The PDK used here is IHP SG13G2 with a modified .lib file: the timing, capacitance and power values were changed, while the .lef, .gds and wire RC files are unchanged. All results below are for the modified .lib, and differ from what the original PDK gives.

--- src/rtl/videoctl_regbank.sv ---
// Video controller register bank: shadow registers committed atomically at vblank.
// Defining VIDEOCTL_READBACK_EN adds the registered CPU read-back path.
module videoctl_regbank #(
  parameter int PAL_BITS    = 4,
  parameter int SYNC_STAGES = 2
) (
  input  logic                reg_clk,
  input  logic                nreset,
  input  logic                reg_wr,
  input  logic [5:0]          reg_addr,
  input  logic [7:0]          reg_data,
  input  logic                reg_rd,
  output logic [7:0]          reg_rdata,
  input  logic                vsync_in,
  output logic [15:0]         base_addr,
  output logic [9:0]          vp_left,
  output logic [9:0]          vp_right,
  output logic [9:0]          vp_top,
  output logic [9:0]          vp_bottom,
  output logic [5:0]          mode,
  input  logic [PAL_BITS-1:0] pal_idx,
  output logic [11:0]         pal_rgb,
  output logic                irq
);

  localparam int PAL_N = 1 << PAL_BITS;

  typedef enum logic {
    IDLE,
    PENDING
  } state_t;

  state_t state_q;
  state_t state_d;
  logic   do_copy;

  logic [SYNC_STAGES-1:0] sync_q;
  logic [SYNC_STAGES-1:0] vld_q;
  logic                   vs_d;
  logic                   vs;
  logic                   vbl_edge;

  logic [15:0] base_sh;
  logic [9:0]  left_sh;
  logic [9:0]  right_sh;
  logic [9:0]  top_sh;
  logic [9:0]  bottom_sh;
  logic [5:0]  mode_sh;
  logic        irq_en;
  logic        vbl_pend;

  logic [PAL_BITS-1:0] pal_index;
  logic [3:0]          pal_hi;
  logic [11:0]         pal_sh  [PAL_N];
  logic [11:0]         pal_act [PAL_N];

  logic commit_wr;
  logic clear_wr;
  logic pal_wr;

  assign commit_wr = reg_wr && (reg_addr == 6'h0B) && reg_data[0];
  assign clear_wr  = reg_wr && (reg_addr == 6'h0C) && reg_data[0];
  assign pal_wr    = nreset && reg_wr && (reg_addr == 6'h0F);

  // vld_q tracks which sync stages hold post-reset samples, so a
  // vsync already low at reset release cannot look like a falling edge.
  always_ff @(posedge reg_clk) begin
    if (!nreset) begin
      sync_q <= '1;
      vld_q  <= '0;
      vs_d   <= 1'b0;
    end else begin
      sync_q <= {sync_q[SYNC_STAGES-2:0], vsync_in};
      vld_q  <= {vld_q[SYNC_STAGES-2:0], 1'b1};
      vs_d   <= vs & vld_q[SYNC_STAGES-1];
    end
  end

  assign vs       = sync_q[SYNC_STAGES-1];
  assign vbl_edge = vs_d & ~vs;

  always_ff @(posedge reg_clk) begin
    if (!nreset) begin
      state_q <= IDLE;
    end else begin
      state_q <= state_d;
    end
  end

  always_comb begin
    state_d = state_q;
    do_copy = 1'b0;
    case (state_q)
      IDLE: begin
        if (commit_wr) begin
          state_d = PENDING;
        end
      end
      PENDING: begin
        if (vbl_edge) begin
          state_d = IDLE;
          do_copy = nreset;
        end
      end
      default: state_d = IDLE;
    endcase
  end

  always_ff @(posedge reg_clk) begin
    if (!nreset) begin
      base_sh   <= '0;
      left_sh   <= '0;
      right_sh  <= '0;
      top_sh    <= '0;
      bottom_sh <= '0;
      mode_sh   <= '0;
      irq_en    <= 1'b0;
      pal_index <= '0;
      pal_hi    <= '0;
    end else if (reg_wr) begin
      case (reg_addr)
        6'h00: base_sh[15:8]  <= reg_data;
        6'h01: base_sh[7:0]   <= reg_data;
        6'h02: left_sh[9:8]   <= reg_data[1:0];
        6'h03: left_sh[7:0]   <= reg_data;
        6'h04: right_sh[9:8]  <= reg_data[1:0];
        6'h05: right_sh[7:0]  <= reg_data;
        6'h06: top_sh[9:8]    <= reg_data[1:0];
        6'h07: top_sh[7:0]    <= reg_data;
        6'h08: bottom_sh[9:8] <= reg_data[1:0];
        6'h09: bottom_sh[7:0] <= reg_data;
        6'h0A: mode_sh        <= reg_data[5:0];
        6'h0B: irq_en         <= reg_data[1];
        6'h0D: pal_index      <= reg_data[PAL_BITS-1:0];
        6'h0E: pal_hi         <= reg_data[3:0];
        6'h0F: pal_index      <= pal_index + 1'b1;
        default: ;
      endcase
    end
  end

  // A new vblank outranks a simultaneous W1C so no event is lost.
  always_ff @(posedge reg_clk) begin
    if (!nreset) begin
      vbl_pend <= 1'b0;
      irq      <= 1'b0;
    end else begin
      if (vbl_edge) begin
        vbl_pend <= 1'b1;
      end else if (clear_wr) begin
        vbl_pend <= 1'b0;
      end
      irq <= vbl_pend & irq_en;
    end
  end

  always_ff @(posedge reg_clk) begin
    if (pal_wr) begin
      pal_sh[pal_index] <= {pal_hi, reg_data};
    end
  end

  always_ff @(posedge reg_clk) begin
    if (do_copy) begin
      pal_act <= pal_sh;
    end
  end

  always_ff @(posedge reg_clk) begin
    if (!nreset) begin
      base_addr <= '0;
      vp_left   <= '0;
      vp_right  <= '0;
      vp_top    <= '0;
      vp_bottom <= '0;
      mode      <= '0;
    end else if (do_copy) begin
      base_addr <= base_sh;
      vp_left   <= left_sh;
      vp_right  <= right_sh;
      vp_top    <= top_sh;
      vp_bottom <= bottom_sh;
      mode      <= mode_sh;
    end
  end

  always_ff @(posedge reg_clk) begin
    if (!nreset) begin
      pal_rgb <= '0;
    end else begin
      pal_rgb <= pal_act[pal_idx];
    end
  end

`ifdef VIDEOCTL_READBACK_EN
  logic [7:0]  rd_val;
  logic [11:0] pal_cur;

  assign pal_cur = pal_sh[pal_index];

  always_comb begin
    rd_val = '0;
    case (reg_addr)
      6'h00: rd_val = base_sh[15:8];
      6'h01: rd_val = base_sh[7:0];
      6'h02: rd_val = {6'd0, left_sh[9:8]};
      6'h03: rd_val = left_sh[7:0];
      6'h04: rd_val = {6'd0, right_sh[9:8]};
      6'h05: rd_val = right_sh[7:0];
      6'h06: rd_val = {6'd0, top_sh[9:8]};
      6'h07: rd_val = top_sh[7:0];
      6'h08: rd_val = {6'd0, bottom_sh[9:8]};
      6'h09: rd_val = bottom_sh[7:0];
      6'h0A: rd_val = {2'd0, mode_sh};
      6'h0B: rd_val = {6'd0, irq_en, 1'b0};
      6'h0C: rd_val = {6'd0, state_q == PENDING, vbl_pend};
      6'h0D: rd_val[PAL_BITS-1:0] = pal_index;
      6'h0E: rd_val = {pal_hi, pal_cur[11:8]};
      6'h0F: rd_val = pal_cur[7:0];
      default: rd_val = '0;
    endcase
  end

  always_ff @(posedge reg_clk) begin
    if (!nreset) begin
      reg_rdata <= '0;
    end else if (reg_rd) begin
      reg_rdata <= rd_val;
    end
  end
`else
  logic unused_rd;

  assign unused_rd = reg_rd;
  assign reg_rdata = '0;
`endif

endmodule

--- config.mk ---
export PLATFORM = ihp-sg13g2
export DESIGN_NAME = videoctl_regbank
export DESIGN_NICKNAME = d
export VERILOG_FILES = /design/src/rtl/videoctl_regbank.sv
export SDC_FILE = /design/constraint.sdc
export NUM_CORES = 1
export LEC_CHECK = 0
export ABC_AREA = 1
export BUFFER_PORTS_ARGS = -buffer_cell sg13g2_buf_1
export CAP_MARGIN = 40
export CORE_MARGIN = 18
export CORE_UTILIZATION = 39
export CTS_BUF_LIST = sg13g2_buf_16
export DETAILED_ROUTE_END_ITERATION = 8
export LIB_FILES = /design/modified/sg13g2_stdcell_typ_1p20V_25C.lib
export PLACE_DENSITY_LB_ADDON = 0.25
export SETUP_SLACK_MARGIN = 0.1
export SLEW_MARGIN = 20
export SYNTH_ARGS = -nofsm -noshare
export SYNTH_HDL_FRONTEND = slang
export SYNTH_SLANG_ARGS = --single-unit
--- constraint.sdc ---
create_clock -name reg_clk -period 3.2 [get_ports reg_clk]
set_clock_uncertainty 0.1 [all_clocks]
set_input_delay 0.64 -clock reg_clk [delete_from_list [all_inputs] [get_ports reg_clk]]
set_output_delay 0.64 -clock reg_clk [all_outputs]
set_load 0.005 [all_outputs]
--- ihp-sg13g2_excerpts/config.mk ---
# From ihp-sg13g2/config.mk (excerpt)
# The design's config.mk overrides what is set with ?=.
export DONT_USE_CELLS += \
sg13g2_lgcp_1 \
sg13g2_sighold \
sg13g2_slgcp_1 \
sg13g2_dfrbp_2
export CORE_MARGIN ?= 17.5
export PLACE_DENSITY ?= 0.65
export MIN_ROUTING_LAYER    ?= Metal2
export MAX_ROUTING_LAYER    ?= Metal5
--- ihp-sg13g2_excerpts/tech.lef ---
# From ihp-sg13g2/lef/sg13g2_tech.lef (excerpt)
LAYER Metal1
  TYPE ROUTING ;
  DIRECTION HORIZONTAL ;
  PITCH 0.42 ;
  WIDTH 0.16 ;
END Metal1
LAYER Metal2
  TYPE ROUTING ;
  DIRECTION VERTICAL ;
  PITCH 0.48 ;
  WIDTH 0.20 ;
END Metal2
LAYER Metal3
  TYPE ROUTING ;
  DIRECTION HORIZONTAL ;
  PITCH 0.42 ;
  WIDTH 0.20 ;
END Metal3
LAYER Metal4
  TYPE ROUTING ;
  DIRECTION VERTICAL ;
  PITCH 0.48 ;
  WIDTH 0.20 ;
END Metal4
LAYER Metal5
  TYPE ROUTING ;
  DIRECTION HORIZONTAL ;
  PITCH 0.42 ;
  WIDTH 0.20 ;
END Metal5
# From ihp-sg13g2/lef/sg13g2_stdcell.lef (excerpt)
SITE CoreSite
  CLASS CORE ;
  SIZE 0.48 BY 3.78 ;
END CoreSite
--- ihp-sg13g2_excerpts/setRC.tcl ---
# From ihp-sg13g2/setRC.tcl (excerpt)
# kohm/um and pF/um, for estimates until the routed wires are extracted.
set_layer_rc -layer Metal2 -resistance 2.53519E-03 -capacitance 1.69121E-04
set_layer_rc -layer Metal3 -resistance 1.54329E-03 -capacitance 1.82832E-04
set_layer_rc -layer Metal4 -resistance 6.31424E-04 -capacitance 1.66454E-04
set_layer_rc -layer Metal5 -resistance 6.84051E-04 -capacitance 8.57431E-05
set_wire_rc -signal -resistance 2.07259E-03 -capacitance 1.73072E-04
set_wire_rc -clock -resistance 2.48603E-03 -capacitance 1.44812E-04
--- ihp-sg13g2_excerpts/modified/cells.lib ---
/* modified .lib (not the original values) */
/* Excerpt of the modified library that the flow read. It holds, for a selection of cell families,
   the type with the most total area after synthesis (run 1). It also covers part of the worst setup
   path after synthesis (run 1). Some of that path's arcs have their delay table, with only the
   index points near the path's slews and loads. The other tables are samples, cut to their first
   index points. Other cells, attributes and tables are omitted. */
/* /design/modified/sg13g2_stdcell_typ_1p20V_25C.lib (modified) */
library (sg13g2_stdcell_typ_1p20V_25C) {
  delay_model : table_lookup;
  capacitive_load_unit (1,pf);
  leakage_power_unit : "1pW";
  time_unit : "1ns";
  voltage_unit : "1V";
  nom_voltage : 1.2;
  power_lut_template (POWER_7x7ds1) {
    variable_1 : input_transition_time;
    variable_2 : total_output_net_capacitance;
  }
  lu_table_template (TIMING_DELAY_7x7ds1) {
    variable_1 : input_net_transition;
    variable_2 : total_output_net_capacitance;
  }
  power_lut_template (passive_POWER_7x1ds1) {
    variable_1 : input_transition_time;
  }
  cell (sg13g2_buf_16) {
    area : 45.36;
    cell_leakage_power : 2396.72;
    pin (X) {
      direction : "output";
      function : "A";
      timing () {
        related_pin : "A";
        timing_sense : positive_unate;
        timing_type : combinational;
        cell_rise (TIMING_DELAY_7x7ds1) {
          index_1 ("0.0186, 0.0966");
          index_2 ("0.001, 0.3744");
          values ( \
            "0.0464548, 0.107852", \
            "0.0776963, 0.140084" \
          );
        }
      }
    }
    pin (A) {
      direction : "input";
      capacitance : 0.0173909;
    }
  }
  cell (sg13g2_buf_8) {
    area : 23.5872;
    pin (X) {
      direction : "output";
      function : "A";
      timing () {
        related_pin : "A";
        timing_sense : positive_unate;
        timing_type : combinational;
        cell_rise (TIMING_DELAY_7x7ds1) {
          index_1 ("0.0186, 0.0966");
          index_2 ("0.001, 0.1872, 0.312");
          values ( \
            "0.0463724, 0.10683, 0.14324", \
            "0.0777532, 0.139187, 0.175473" \
          );
        }
      }
    }
    pin (A) {
      direction : "input";
      capacitance : 0.0087371;
    }
  }
  cell (sg13g2_dfrbpq_1) {
    area : 48.9888;
    cell_leakage_power : 566.673;
    pin (Q) {
      direction : "output";
      function : "IQ";
      timing () {
        related_pin : "CLK";
        timing_sense : non_unate;
        timing_type : rising_edge;
        cell_rise (TIMING_DELAY_7x7ds1) {
          index_1 ("0.0186, 0.0966, 0.174");
          index_2 ("0.001, 0.0234");
          values ( \
            "0.156312, 0.221556", \
            "0.193883, 0.259702", \
            "0.219552, 0.28525" \
          );
        }
      }
    }
    pin (CLK) {
      direction : "input";
      capacitance : 0.00337901;
      internal_power () {
        rise_power (passive_POWER_7x1ds1) {
          index_1 ("0.0186, 0.0966, 0.174");
          values ( \
            "0.00872697, 0.0084218, 0.00844265" \
          );
        }
      }
    }
    pin (D) {
      direction : "input";
      capacitance : 0.00173194;
    }
    pin (RESET_B) {
      direction : "input";
      capacitance : 0.00620573;
    }
    ff (IQ,IQN) {
      clear : "RESET_B'";
      clocked_on : "CLK";
      next_state : "D";
    }
  }
  cell (sg13g2_inv_1) {
    area : 5.4432;
    cell_leakage_power : 71.8236;
    pin (Y) {
      direction : "output";
      function : "!(A)";
    }
    pin (A) {
      direction : "input";
      capacitance : 0.00358431;
    }
  }
  cell (sg13g2_inv_2) {
    area : 7.2576;
    pin (Y) {
      direction : "output";
      function : "!(A)";
      timing () {
        related_pin : "A";
        timing_sense : negative_unate;
        timing_type : combinational;
        cell_rise (TIMING_DELAY_7x7ds1) {
          index_1 ("0.0186, 0.0966, 0.174, 0.3294");
          index_2 ("0.001, 0.0468");
          values ( \
            "0.0134113, 0.0632266", \
            "0.0252476, 0.095037", \
            "0.0309949, 0.120079", \
            "0.0378557, 0.159065" \
          );
        }
      }
    }
    pin (A) {
      direction : "input";
      capacitance : 0.0070936;
    }
  }
  cell (sg13g2_mux2_1) {
    area : 18.144;
    cell_leakage_power : 278.363;
    pin (X) {
      direction : "output";
      function : "(!S*A0)+(S*A1)";
      timing () {
        related_pin : "A0";
        timing_sense : positive_unate;
        timing_type : combinational;
        cell_rise (TIMING_DELAY_7x7ds1) {
          index_1 ("0.0186, 0.0966, 0.174");
          index_2 ("0.001, 0.0234");
          values ( \
            "0.0909821, 0.172309", \
            "0.13188, 0.213591", \
            "0.159711, 0.24245" \
          );
        }
      }
      internal_power () {
        related_pin : "S";
        rise_power (POWER_7x7ds1) {
          index_1 ("0.0186, 0.0966");
          index_2 ("0.001, 0.0234, 0.039");
          values ( \
            "0.0103475, 0.0107814, 0.0108128", \
            "0.0102434, 0.0106553, 0.0107218" \
          );
        }
      }
    }
    pin (A0) {
      direction : "input";
      capacitance : 0.00397619;
    }
    pin (A1) {
      direction : "input";
      capacitance : 0.00412499;
    }
    pin (S) {
      direction : "input";
      capacitance : 0.00722194;
    }
  }
  cell (sg13g2_nand2_1) {
    area : 7.2576;
    cell_leakage_power : 144.617;
    pin (Y) {
      direction : "output";
      function : "!(A*B)";
      internal_power () {
        related_pin : "B";
        rise_power (POWER_7x7ds1) {
          index_1 ("0.0186, 0.0966, 0.174");
          index_2 ("0.001, 0.0234");
          values ( \
            "0.00187979, 0.00202197", \
            "0.00173278, 0.00189078", \
            "0.00184489, 0.00183136" \
          );
        }
      }
    }
    pin (A) {
      direction : "input";
      capacitance : 0.00300137;
    }
    pin (B) {
      direction : "input";
      capacitance : 0.00309724;
    }
  }
  cell (sg13g2_nand4_1) {
    area : 10.8864;
    pin (Y) {
      direction : "output";
      function : "!(A*B*C*D)";
      timing () {
        related_pin : "B";
        timing_sense : negative_unate;
        timing_type : combinational;
        cell_fall (TIMING_DELAY_7x7ds1) {
          index_1 ("0.0186, 0.0966, 0.174");
          index_2 ("0.001, 0.0234");
          values ( \
            "0.0498562, 0.174439", \
            "0.0679731, 0.196857", \
            "0.0808752, 0.218116" \
          );
        }
      }
    }
    pin (A) {
      direction : "input";
      capacitance : 0.00298587;
    }
    pin (B) {
      direction : "input";
      capacitance : 0.00313075;
    }
    pin (C) {
      direction : "input";
      capacitance : 0.00315023;
    }
    pin (D) {
      direction : "input";
      capacitance : 0.00311931;
    }
  }
  cell (sg13g2_nor2_2) {
    area : 10.8864;
    cell_leakage_power : 150.934;
    pin (Y) {
      direction : "output";
      function : "!(A+B)";
      timing () {
        related_pin : "A";
        timing_sense : negative_unate;
        timing_type : combinational;
        cell_rise (TIMING_DELAY_7x7ds1) {
          index_1 ("0.0186, 0.0966");
          index_2 ("0.001, 0.0234, 0.039");
          values ( \
            "0.0390007, 0.105141, 0.150044", \
            "0.0621008, 0.135529, 0.18122" \
          );
        }
      }
    }
    pin (A) {
      direction : "input";
      capacitance : 0.00806661;
    }
    pin (B) {
      direction : "input";
      capacitance : 0.00779;
    }
  }
  cell (sg13g2_o21ai_1) {
    area : 9.072;
    cell_leakage_power : 112.71;
    pin (Y) {
      direction : "output";
      function : "!((A1+A2)*B1)";
      timing () {
        related_pin : "A1";
        timing_sense : negative_unate;
        timing_type : combinational;
        cell_rise (TIMING_DELAY_7x7ds1) {
          index_1 ("0.0186, 0.0966");
          index_2 ("0.001, 0.0234");
          values ( \
            "0.0882308, 0.295188", \
            "0.12586, 0.337962" \
          );
        }
      }
    }
    pin (A1) {
      direction : "input";
      capacitance : 0.00340527;
    }
    pin (A2) {
      direction : "input";
      capacitance : 0.00337401;
    }
    pin (B1) {
      direction : "input";
      capacitance : 0.00324173;
    }
  }
  cell (sg13g2_or2_1) {
    area : 9.072;
    cell_leakage_power : 136.725;
    pin (X) {
      direction : "output";
      function : "(A+B)";
      timing () {
        related_pin : "A";
        timing_sense : positive_unate;
        timing_type : combinational;
        cell_rise (TIMING_DELAY_7x7ds1) {
          index_1 ("0.0186, 0.0966, 0.174");
          index_2 ("0.001, 0.0234, 0.039");
          values ( \
            "0.0394567, 0.0856387, 0.116042", \
            "0.0654713, 0.11202, 0.14246", \
            "0.0822479, 0.129405, 0.159816" \
          );
        }
      }
    }
    pin (A) {
      direction : "input";
      capacitance : 0.00254281;
    }
    pin (B) {
      direction : "input";
      capacitance : 0.00236603;
    }
  }
  cell (sg13g2_tiehi) {
    area : 7.2576;
    cell_leakage_power : 90.0025;
    pin (L_HI) {
      direction : "output";
      function : "1";
    }
  }
}
Results with the modified .lib:
# Word level (Yosys, flattened, before mapping)
# Index checks and enable logic that the tools add are counted.
# word_totals
register_bits	537
latch_bits	0
ramBits	0
romBits	0
input_bits	23
output_inout_bits	83
word_cells	125
mem_count	0
# classes
n_addsub	1
n_mul	0
div_mod_pow	0
order_cmp	3
eq_ne	15
n_shift	0
n_mux	15
bitwise	7
n_reduce_logical	24
# ops
cell	count
192-bit bitwise mux	1
12-bit binary-select mux with 4-bit select	1
12-bit demux with 4-bit select	1
6-bit by 4-bit == test with 1-bit output (second input constant)	8
12-bit 2-to-1 mux	3
2-bit AND reduction	14
6-bit by 3-bit == test with 1-bit output (second input constant)	4
6-bit by 2-bit == test with 1-bit output (second input constant)	2
5-bit >= comparator (second input constant)	2
4-bit inverter with 5-bit output	2
4-bit case mux with 2 select lines	1
1-bit logical AND	7
1-bit 2-to-1 mux	7
6-bit by 1-bit == test with 1-bit output (second input constant)	1
6-bit zero test	1
5-bit by 1-bit less-than comparator with 1-bit output (second input constant)	1
4-bit by 1-bit adder with 4-bit output (second input constant)	1
2-bit nonzero test	2
1-bit AND	3
1-bit inverter	2
1-bit case mux with 2 select lines	1

# Longest topological paths before layout
# Gate-level depths: netlist (run 1).
# logic_depth
depth_word	6
mapped_depth	11
mapped_depth_nobuf	10

# Least setup slack after synthesis (run 1)
# Ideal clock, no wire load.
# synth_timing
path_type	input -> register
start	input reg_wr
end	register pal_sh[39] (netlist bit)
arrival_ns	1.264
required_ns	2.984
slack_ns	1.720
cell_stages	9
n_path_buf	3
cell_sequence	buf_8 -> nand3_1 -> inv_2 -> nand4_1 -> inv_4 -> buf_16 -> buf_16 -> nand4_1 -> nand2_2
# synth_between
elab_chain_len	2
# synth_lines
item	line_no	text
start: declaration	9	input logic reg_wr,
1-bit logical AND (2 in series)	63	assign pal_wr = nreset && reg_wr && (reg_addr == 6'h0F);
end signal: indexed assignment	159	pal_sh[pal_index] <= {pal_hi, reg_data};
end: declaration	54	logic [11:0] pal_sh [PAL_N];
# No other way between the ends.
# A chain may end at the register's enable or synchronous reset.

# Worst setup path after layout (run 1)
# layout_timing
start	input nreset
end	register pal_sh[169] (netlist bit)
# layout_between
elab_chain_len	2
# layout_lines
item	line_no	text
start: declaration	8	input logic nreset,
1-bit logical AND (2 in series)	63	
# No other way between the ends.

# Use of the excerpt's cells after synthesis (run 1)
# synth_cells_by_type
cell	count	area_um2
dfrbpq_1	537	26307.0
nand2_1	660	4790.0
mux2_1	108	1959.6
nand4_1	175	1905.1
inv_1	274	1491.4
buf_16	30	1360.8
o21ai_1	146	1324.5
buf_8	10	235.9
inv_2	15	108.9
nor2_2	4	43.5
or2_1	1	9.1
tiehi	1	7.3
other types (11)	773	7638.6
all cells	2734	47181.7

# Cell delays on the worst setup path before layout (run 1)
# Ideal clock, no wire load.
# synth_launch
path_type	input -> register
input_arrival_ns	0.6400
# synth_arcs
cell	arc	edge_in_out	input_slew_ns	output_load_pF	cell_delay_ns	t_out_ns
buf_8	A->X	rise->rise	0.0000	0.0161	0.0438	0.6838
nand3_1	C->Y	rise->fall	0.0172	0.0151	0.0993	0.7831
inv_2	A->Y	fall->rise	0.1017	0.0129	0.0441	0.8272
nand4_1	B->Y	rise->fall	0.0359	0.0138	0.1255	0.9526
inv_4	A->Y	fall->rise	0.1297	0.0567	0.0738	1.0264
buf_16	A->X	rise->rise	0.0612	0.1182	0.0830	1.1094
buf_16	A->X	rise->rise	0.0369	0.0302	0.0586	1.1680
nand4_1	A->Y	rise->fall	0.0186	0.0057	0.0662	1.2343
nand2_2	B->Y	fall->rise	0.0734	0.0017	0.0300	1.2642
# synth_capture
arrival_ns	1.2642
required_ns	2.9845
slack_ns	1.7202

Results with the modified .lib:
==> results.tsv, run 1 <==
stage	metric	value	unit
timing	finalCriticalPeriod	2.07	ns
floorplanning	nWellTaps	0	
detailed_routing	dr.pass1.iters	5	
synth	synth_comb_area_leader	simple AND/OR/NAND/NOR gates	
layout	final_area	54900	sq um
synth	syn_inst	2734	
layout	drive_above_1_share	0.125	
timing	fin_crit_sh	0.646	
status	violations	max-fanout violations	
floorplanning	die_h	384	um
placed_design	placed_cell_area	50500	sq um
global_route	antenna_found_initial	0	
min_path	min_from	vld_q[0]	
clock_tree	insertion_delay	0.28	ns
layout	final_cell_mix	nand2_1 (660), dfrbpq_1 (537), tiehi (537)	
floorplanning	rows	91	
floorplanning	core	120000	sq um
critical_path	worstReg2RegStart	pal_index[1]	
clock_tree	ctsResizeCount	0	
timing	drv_slew	0	
critical_path	cp.arrival	2.13	ns
critical_path	rr_endpoint	pal_sh[87]	
layout	finalNetCount	3526	
timing	setup_violations	0	
pwr	p_leak	6610	nW
clock_tree	cts_inserted_buffers	85	
detailed_routing	drc_errors	0	
clock_tree	path_clk_slew	0.02	ns
synth	ys_ff_latch	537	
synth	syn_area	47200	sq um
critical_path	rr_worst_depth	5	
placed_design	port_buffers	96	
critical_path	crit_path_frequent_cell	buf_1	
pwr	power	13.6	mW
pwr	vdd_drop_max	7440	uV
clock_tree	cts_tree	built	
detailed_routing	vias	18433	
synth	yosys.area.top_type	dfrbpq_1	
clock_tree	clock_path_buffers	3	
synth	synth_area_leaders	dfrbpq_1 (56%), nand2_1 (10%), nand2_2 (7.2%)	
status	outcome	finished with violations	
placed_design	hpwl	68200	um
layout	area_delta_synth_final	16.4	%
synth	synth_compound_area_frac	0.0281	
critical_path	crit_buf_inv	7	
timing	grt_setup_unrepaired	no	
min_path	hp-class	reg -> reg	
detailed_routing	wl_per_cell	25.4	um
placed_design	gp_congestion	0.486	
clock_tree	cts_setup_buffers	0	
layout	diodes	0	
critical_path	reg2reg_slack	1.51	ns
timing	worst_slew_pin_slew	0.674	ns
clock_tree	clock_sinks	537	
global_route	grt_max_degree	17	
critical_path	crit_family	buffers and inverters	
synth	yosys.area_share.simple	0.266	
clock_tree	ctsHoldBuffers	0	
timing	tns	0	ns
min_path	min_to	vld_q[1]	
critical_path	crit_required	3.26	ns
timing	max_freq	484	MHz
detailed_routing	ant_nets	0	
critical_path	cpPeakStageDelay	0.28	ns
critical_path	startpoint_type	primary input	
global_route	grt_first_pass_wirelength	137000	um
detailed_routing	dr.first_iter.drc_count	818	
layout	layout_commonest_cell	nand2_1	
synth	synth-main-ff-cell	dfrbpq_1	
floorplanning	die_area	147000	sq um
synth	yosysSeqAreaShare	0.558	
job	cap_violations	0	
floorplanning	chipWidth	384	um
synth	synth-xor-area-share	0	
global_route	overflow	0	
critical_path	cp_max_fo	8	
floorplanning	pin_count	106	
layout	utilization	0.459	
timing	drv_fanout	1	
pwr	power_density	248	nW/um^2
synth	synth_top_area_frac	0.558	
critical_path	crit_type	in -> reg	
synth	synth.distinct_cells	23	
global_route	first_global_vias	19356	
detailed_routing	wl	89500	um
synth	avgSynthCellArea	17.3	sq um
timing	hold_violations	0	
detailed_routing	routed_via_density	5.24	
timing	slew_headroom	0.731	
critical_path	end_kind	register	
global_route	grt_util_all_layers	0.0798	
floorplanning	initial_utilization	0.395	
clock_tree	cts-root-buf	buf_16	
critical_path	cp_slowest_cell	nand3_1	
synth	muxShareOfSynthArea	0.0415	
clock_tree	cts_max_level	4	
synth	yosysWarnings	1	
min_path	whs_path_depth	2	
critical_path	crit_chain	buf_1 > buf_2 > nand2_1 > inv_1 > nand4_1 > inv_4 > buf_1 > buf_1 > nand3_1 > buf_2 > nand2_2 > nand2_2	
==> state kept, by name, summed over array words and instances, names as in the netlist, 4 cells and up <==
signal     cells
vp_top        10
vp_right      10
pal_sh       192
pal_rgb       12
left_sh       10
bottom_sh     10
mode_sh        6
vp_left       10
vp_bottom     10
base_addr     16
mode           6
pal_index      4
right_sh      10
top_sh        10
pal_hi         4
base_sh       16
pal_act      192
==> logic make-up after synthesis <==
family                 count (synthesis)
muxes                                108
buffers and inverters                522
DFF                                  537
other                                  2
AOI/OAI and AO/OA                    146
and+or+nand+nor                     1419
==> metrics by stage <==
stage,setup WS [ns],std cells,hold WS [ns]
after global routing,1.05,3515,0.124
after detailed placement,0.810,3416,0.134
after CTS,1.14,3515,0.141
after global placement,0.811,3416,0.129
after floorplan,1.72,3277,0.126
final,1.13,3515,0.139
==> tightest hold or removal path, stage by stage, from the launching register on <==
cell	delay, ns
dfrbpq_1	0.16
nand2_1	0.03
inv_1	0.02
==> cell usage after synthesis (15+ instances only) <==
master / number
mux2_1: 108
nand2_1: 660
buf_16: 30
dfrbpq_1: 537
inv_1: 274
buf_1: 63
inv_2: 15
nand2_2: 312
buf_4: 31
buf_2: 96
o21ai_1: 146
nand3_1: 251
nand4_1: 175
==> worst max-delay path by stage <==
stage,endpoint,start,slack (ns),cells past startpoint
6_report,pal_sh[169],nreset,1.13,12
5_1_grt,pal_sh[171],nreset,1.05,12
4_1_cts,pal_sh[170],nreset,1.14,12
3_5_place_dp,pal_sh[169],nreset,0.81,12
3_3_place_gp,pal_sh[170],nreset,0.81,12
2_1_floorplan,pal_sh[39],reg_wr,1.72,9
==> area by class of cell <==
cell class | instances | area, sq um
Clock inverter | 1 | 5.44
Clock buffer | 98 | 4450
Timing Repair Buffer | 369 | 2700
Fill cell | 7112 | 64600
Inverter | 292 | 1640
Sequential cell | 537 | 26300
Tie cell | 545 | 3960
Multi-Input combinational cell | 1673 | 15800
==> where the power goes <==
| part | internal, mW | switching (mW) | total (mW) |
|---|---|---|---|
| Clock | 3.87 | 2.29 | 6.17 |
| Sequential | 7.10 | 0.00767 | 7.11 |
| Combinational | 0.0608 | 0.293 | 0.354 |
==> layer usage <==
| layer | up-vias | wire length, um | global-route usage | share of wire |
|---|---|---|---|---|
| Metal3 | 170 | 40100 | 0.131 | 0.45 |
| Metal2 | 8092 | 48200 | 0.194 | 0.54 |
| Metal4 | 0 | 1240 | 0.000369 | 0.014 |
| Metal1 | 10171 | - | - | - |
| Metal5 | - | 0 | 0 | 0 |
(Power assumes the default switching activity.)
==> run 2, diff against run 1 <==
--- a/config.mk
+++ b/config.mk
@@ -5,7 +5,7 @@
 export SDC_FILE = /design/constraint.sdc
 export NUM_CORES = 1
 export LEC_CHECK = 0
-export ABC_AREA = 1
+export ABC_AREA = 0
 export BUFFER_PORTS_ARGS = -buffer_cell sg13g2_buf_1
 export CAP_MARGIN = 40
 export CORE_MARGIN = 18
==> constraint.sdc (replaced) <==
create_clock -name reg_clk -period 1.8 [get_ports reg_clk]
set_clock_uncertainty 0.1 [all_clocks]
set_input_delay 0.36 -clock reg_clk [delete_from_list [all_inputs] [get_ports reg_clk]]
set_output_delay 0.36 -clock reg_clk [all_outputs]
set_load 0.005 [all_outputs]
Results with the modified .lib:
==> results.tsv, run 2 <==
stage	metric	value	unit	change
global_route	overflow	0		unchanged
timing	drv_slew	0		unchanged
floorplanning	rows	85		-6.6%
synth	syn_area	41200	sq um	-13%
critical_path	crit_required	1.85	ns	-1.41 ns
layout	top_regs	pal_act x192, pal_sh x192		
synth	yosys.area.top_type	dfrbpq_1		
placed_design	port_buffers	96		unchanged
timing	fin_crit_sh	0.782		
detailed_routing	drt-metal2-wl	36300	um	-25%
critical_path	startpoint	pal_index[3]		
pwr	power	24.3	mW	+78%
floorplanning	initial_utilization	0.395		+0.000468
synth	ys_ff_latch	537		unchanged
detailed_routing	wl	71900	um	-20%
synth	synth_top_area_frac	0.639		+0.0810
clock_tree	clock_sinks	537		unchanged
critical_path	end_kind	register		
pwr	vdd_drop_max	8380	uV	+13%
critical_path	reg2reg_slack	0.39	ns	-1.12 ns
critical_path	startpoint_type	register		
layout	area_delta_synth_final	22.4	%	
pwr	power_density	483	nW/um^2	+94%
clock_tree	path_clk_slew	0.02	ns	about the same
floorplanning	pin_count	106		unchanged
detailed_routing	dr.first_iter.drc_count	485		-41%
floorplanning	die_h	361	um	-5.9%
synth	yosysMostFrequentCell	dfrbpq_1		
pwr	p_leak	5600	nW	-15%
global_route	grt_max_degree	17		unchanged
global_route	grt_first_pass_wirelength	108000	um	-21%
timing	drv_fanout	1		unchanged
clock_tree	cts-root-buf	buf_16		
timing	setup_violations	0		unchanged
timing	grt_setup_unrepaired	no		
min_path	min_from	vsync_in		
placed_design	gp_congestion	0.508		+4.6%
pwr	power_frac_comb	0.024		-0.002
timing	slew_headroom	0.847		+0.115
pwr	switching_share	0.182		-0.00776
clock_tree	cts_max_level	4		unchanged
clock_tree	cts_tree	built		
layout	drive_above_1_share	0.0853		-0.0393
clock_tree	insertion_delay	0.29	ns	about the same
placed_design	hpwl	53500	um	-22%
timing	worst_slew_pin_slew	0.384	ns	-0.289 ns
critical_path	worstReg2RegStart	pal_index[3]		
synth	synth.distinct_cells	35		+52%
timing	tns	0	ns	unchanged
critical_path	crit_chain	inv_1 > nor4_2 > nand2_2 > buf_1 > mux2_1		
clock_tree	ctsResizeCount	0		unchanged
floorplanning	chipWidth	361	um	-5.9%
pwr	pwr-share-clk	0.449		-0.004
pwr	p_seq_frac	0.527		+0.006
clock_tree	clock_path_buffers	3		unchanged
timing	finalCriticalPeriod	1.41	ns	
status	outcome	finished with violations		
job	cap_violations	0		unchanged
timing	hold_violations	0		unchanged
status	violations	max-fanout violations		
floorplanning	core	104000	sq um	-13%
min_path	hp-class	in -> reg		
synth	avgSynthCellArea	25.5	sq um	+48%
global_route	grt_util_all_layers	0.0723		-0.00747
layout	finalNetCount	2413		-32%
timing	fin_ws	0.392	ns	-0.742 ns
floorplanning	die_area	130000	sq um	-12%
detailed_routing	drc_errors	0		unchanged
critical_path	cp_slowest_cell	nor4_2		
detailed_routing	ant_nets	0		unchanged
detailed_routing	metal4WireLength	700	um	-44%
synth	syn_inst	1614		-41%
synth	ys_top_cells_by_count	dfrbpq_1 (537), mux2_1 (396), a22oi_1 (82)		
layout	fillerInstances	5622		-21%
layout	diodes	0		unchanged
critical_path	cp.arrival	1.45	ns	-0.68 ns
pwr	switching_power	4.44	mW	+71%
timing	max_freq	710	MHz	
floorplanning	nWellTaps	0		unchanged
critical_path	crit_type	reg -> reg		
pwr	p_int	19.9	mW	+80%
detailed_routing	dr.pass1.iters	5		unchanged
layout	final_cell_mix	dfrbpq_1 (537), tiehi (537), mux2_1 (396)		
detailed_routing	routed_via_density	5.43		+3.6%
clock_tree	ctsHoldBuffers	0		unchanged
detailed_routing	wl_per_cell	29.9	um	+18%
synth	synth-main-ff-cell	dfrbpq_1		
clock_tree	cts_inserted_buffers	85		unchanged
layout	utilization	0.484		+0.0242
synth	yosysSeqAreaShare	0.639		+0.0810
placed_design	pre_cts_slack	0.0812	ns	-0.729 ns
detailed_routing	vias	13049		-29%
synth	synth_area_leaders	dfrbpq_1 (64%), mux2_1 (17%), mux4_1 (4.0%)		
critical_path	cp_max_fo	7		-1
detailed_routing	routed-wl-metal3	34900	um	-13%
clock_tree	cts_setup_buffers	0		unchanged
critical_path	cpPeakStageDelay	0.30	ns	+0.02 ns
global_route	antenna_found_initial	0		unchanged
global_route	first_global_vias	14283		-26%
synth	yosysWarnings	1		unchanged
timing	holdWs	0.131	ns	-0.00788 ns
run 2: cell types whose count changed after synthesis, moves of 161 or more:
cell	before	now
inv_1	274	69
mux2_1	108	396
nand2_1	660	78
nand2_2	312	13
nand3_1	251	9
nand4_1	175	14
run 2: worst max-delay path, delay by kind of cell, from the launching register on:
family / cells / cell delay (ns)
DFF: 1 / 0.27
buffers and inverters: 2 / 0.23
and+or+nand+nor: 2 / 0.52
muxes: 1 / 0.17
run 2: worst paths after layout:
path                              endpoint  cells after the start
worst max-delay path            pal_sh[49]                      5
worst min-delay path             sync_q[0]                      2
worst min register to register    vld_q[1]                      1
worst max register to register  pal_sh[49]                      5
run 2: layout make-up:
| class | count | area, sq um | area share |
|---|---|---|---|
| Clock inverter | 1 | 5.44 | 0.000108 |
| Sequential cell | 537 | 26300 | 0.522 |
| Inverter | 69 | 376 | 0.00745 |
| Tie cell | 545 | 3960 | 0.0785 |
| Multi-Input combinational cell | 850 | 12800 | 0.253 |
| Clock buffer | 98 | 4450 | 0.0882 |
| Timing Repair Buffer | 302 | 2550 | 0.0506 |
run 2: kinds of logic after synthesis:
group                  synth area share
other                          0.000352
flip-flops                        0.639
AO/OA/AOI/OAI                    0.0394
AND/OR/NAND/NOR                  0.0563
buffers and inverters            0.0511
multiplexers                      0.214
run 2: power groups by stage:
stage / Sequential, mW / Clock (mW) / Combinational, mW
floorplan: 12.9 / 0 / 0.465
global placement: 12.9 / 0 / 0.574
detailed placement: 12.9 / 0 / 0.576
CTS: 12.8 / 11.1 / 0.577
global route: 12.8 / 11.5 / 0.650
finish: 12.8 / 10.9 / 0.589
run 2: per-layer routing:
metal / part of all wire / GRT usage / vias to the layer above
Metal3: 0.49 / 0.126 / 96
Metal2: 0.51 / 0.167 / 5799
Metal1: - / - / 7154
Metal5: 0 / 0 / -
Metal4: 0.0097 / 0 / 0
run 2: stage by stage:
stage / instances / instance area (sq um)
final: 2402 / 50400
after floorplan: 2157 / 45100
after global routing: 2402 / 50400
after CTS: 2402 / 50400
after detailed placement: 2303 / 46000
after global placement: 2303 / 46000
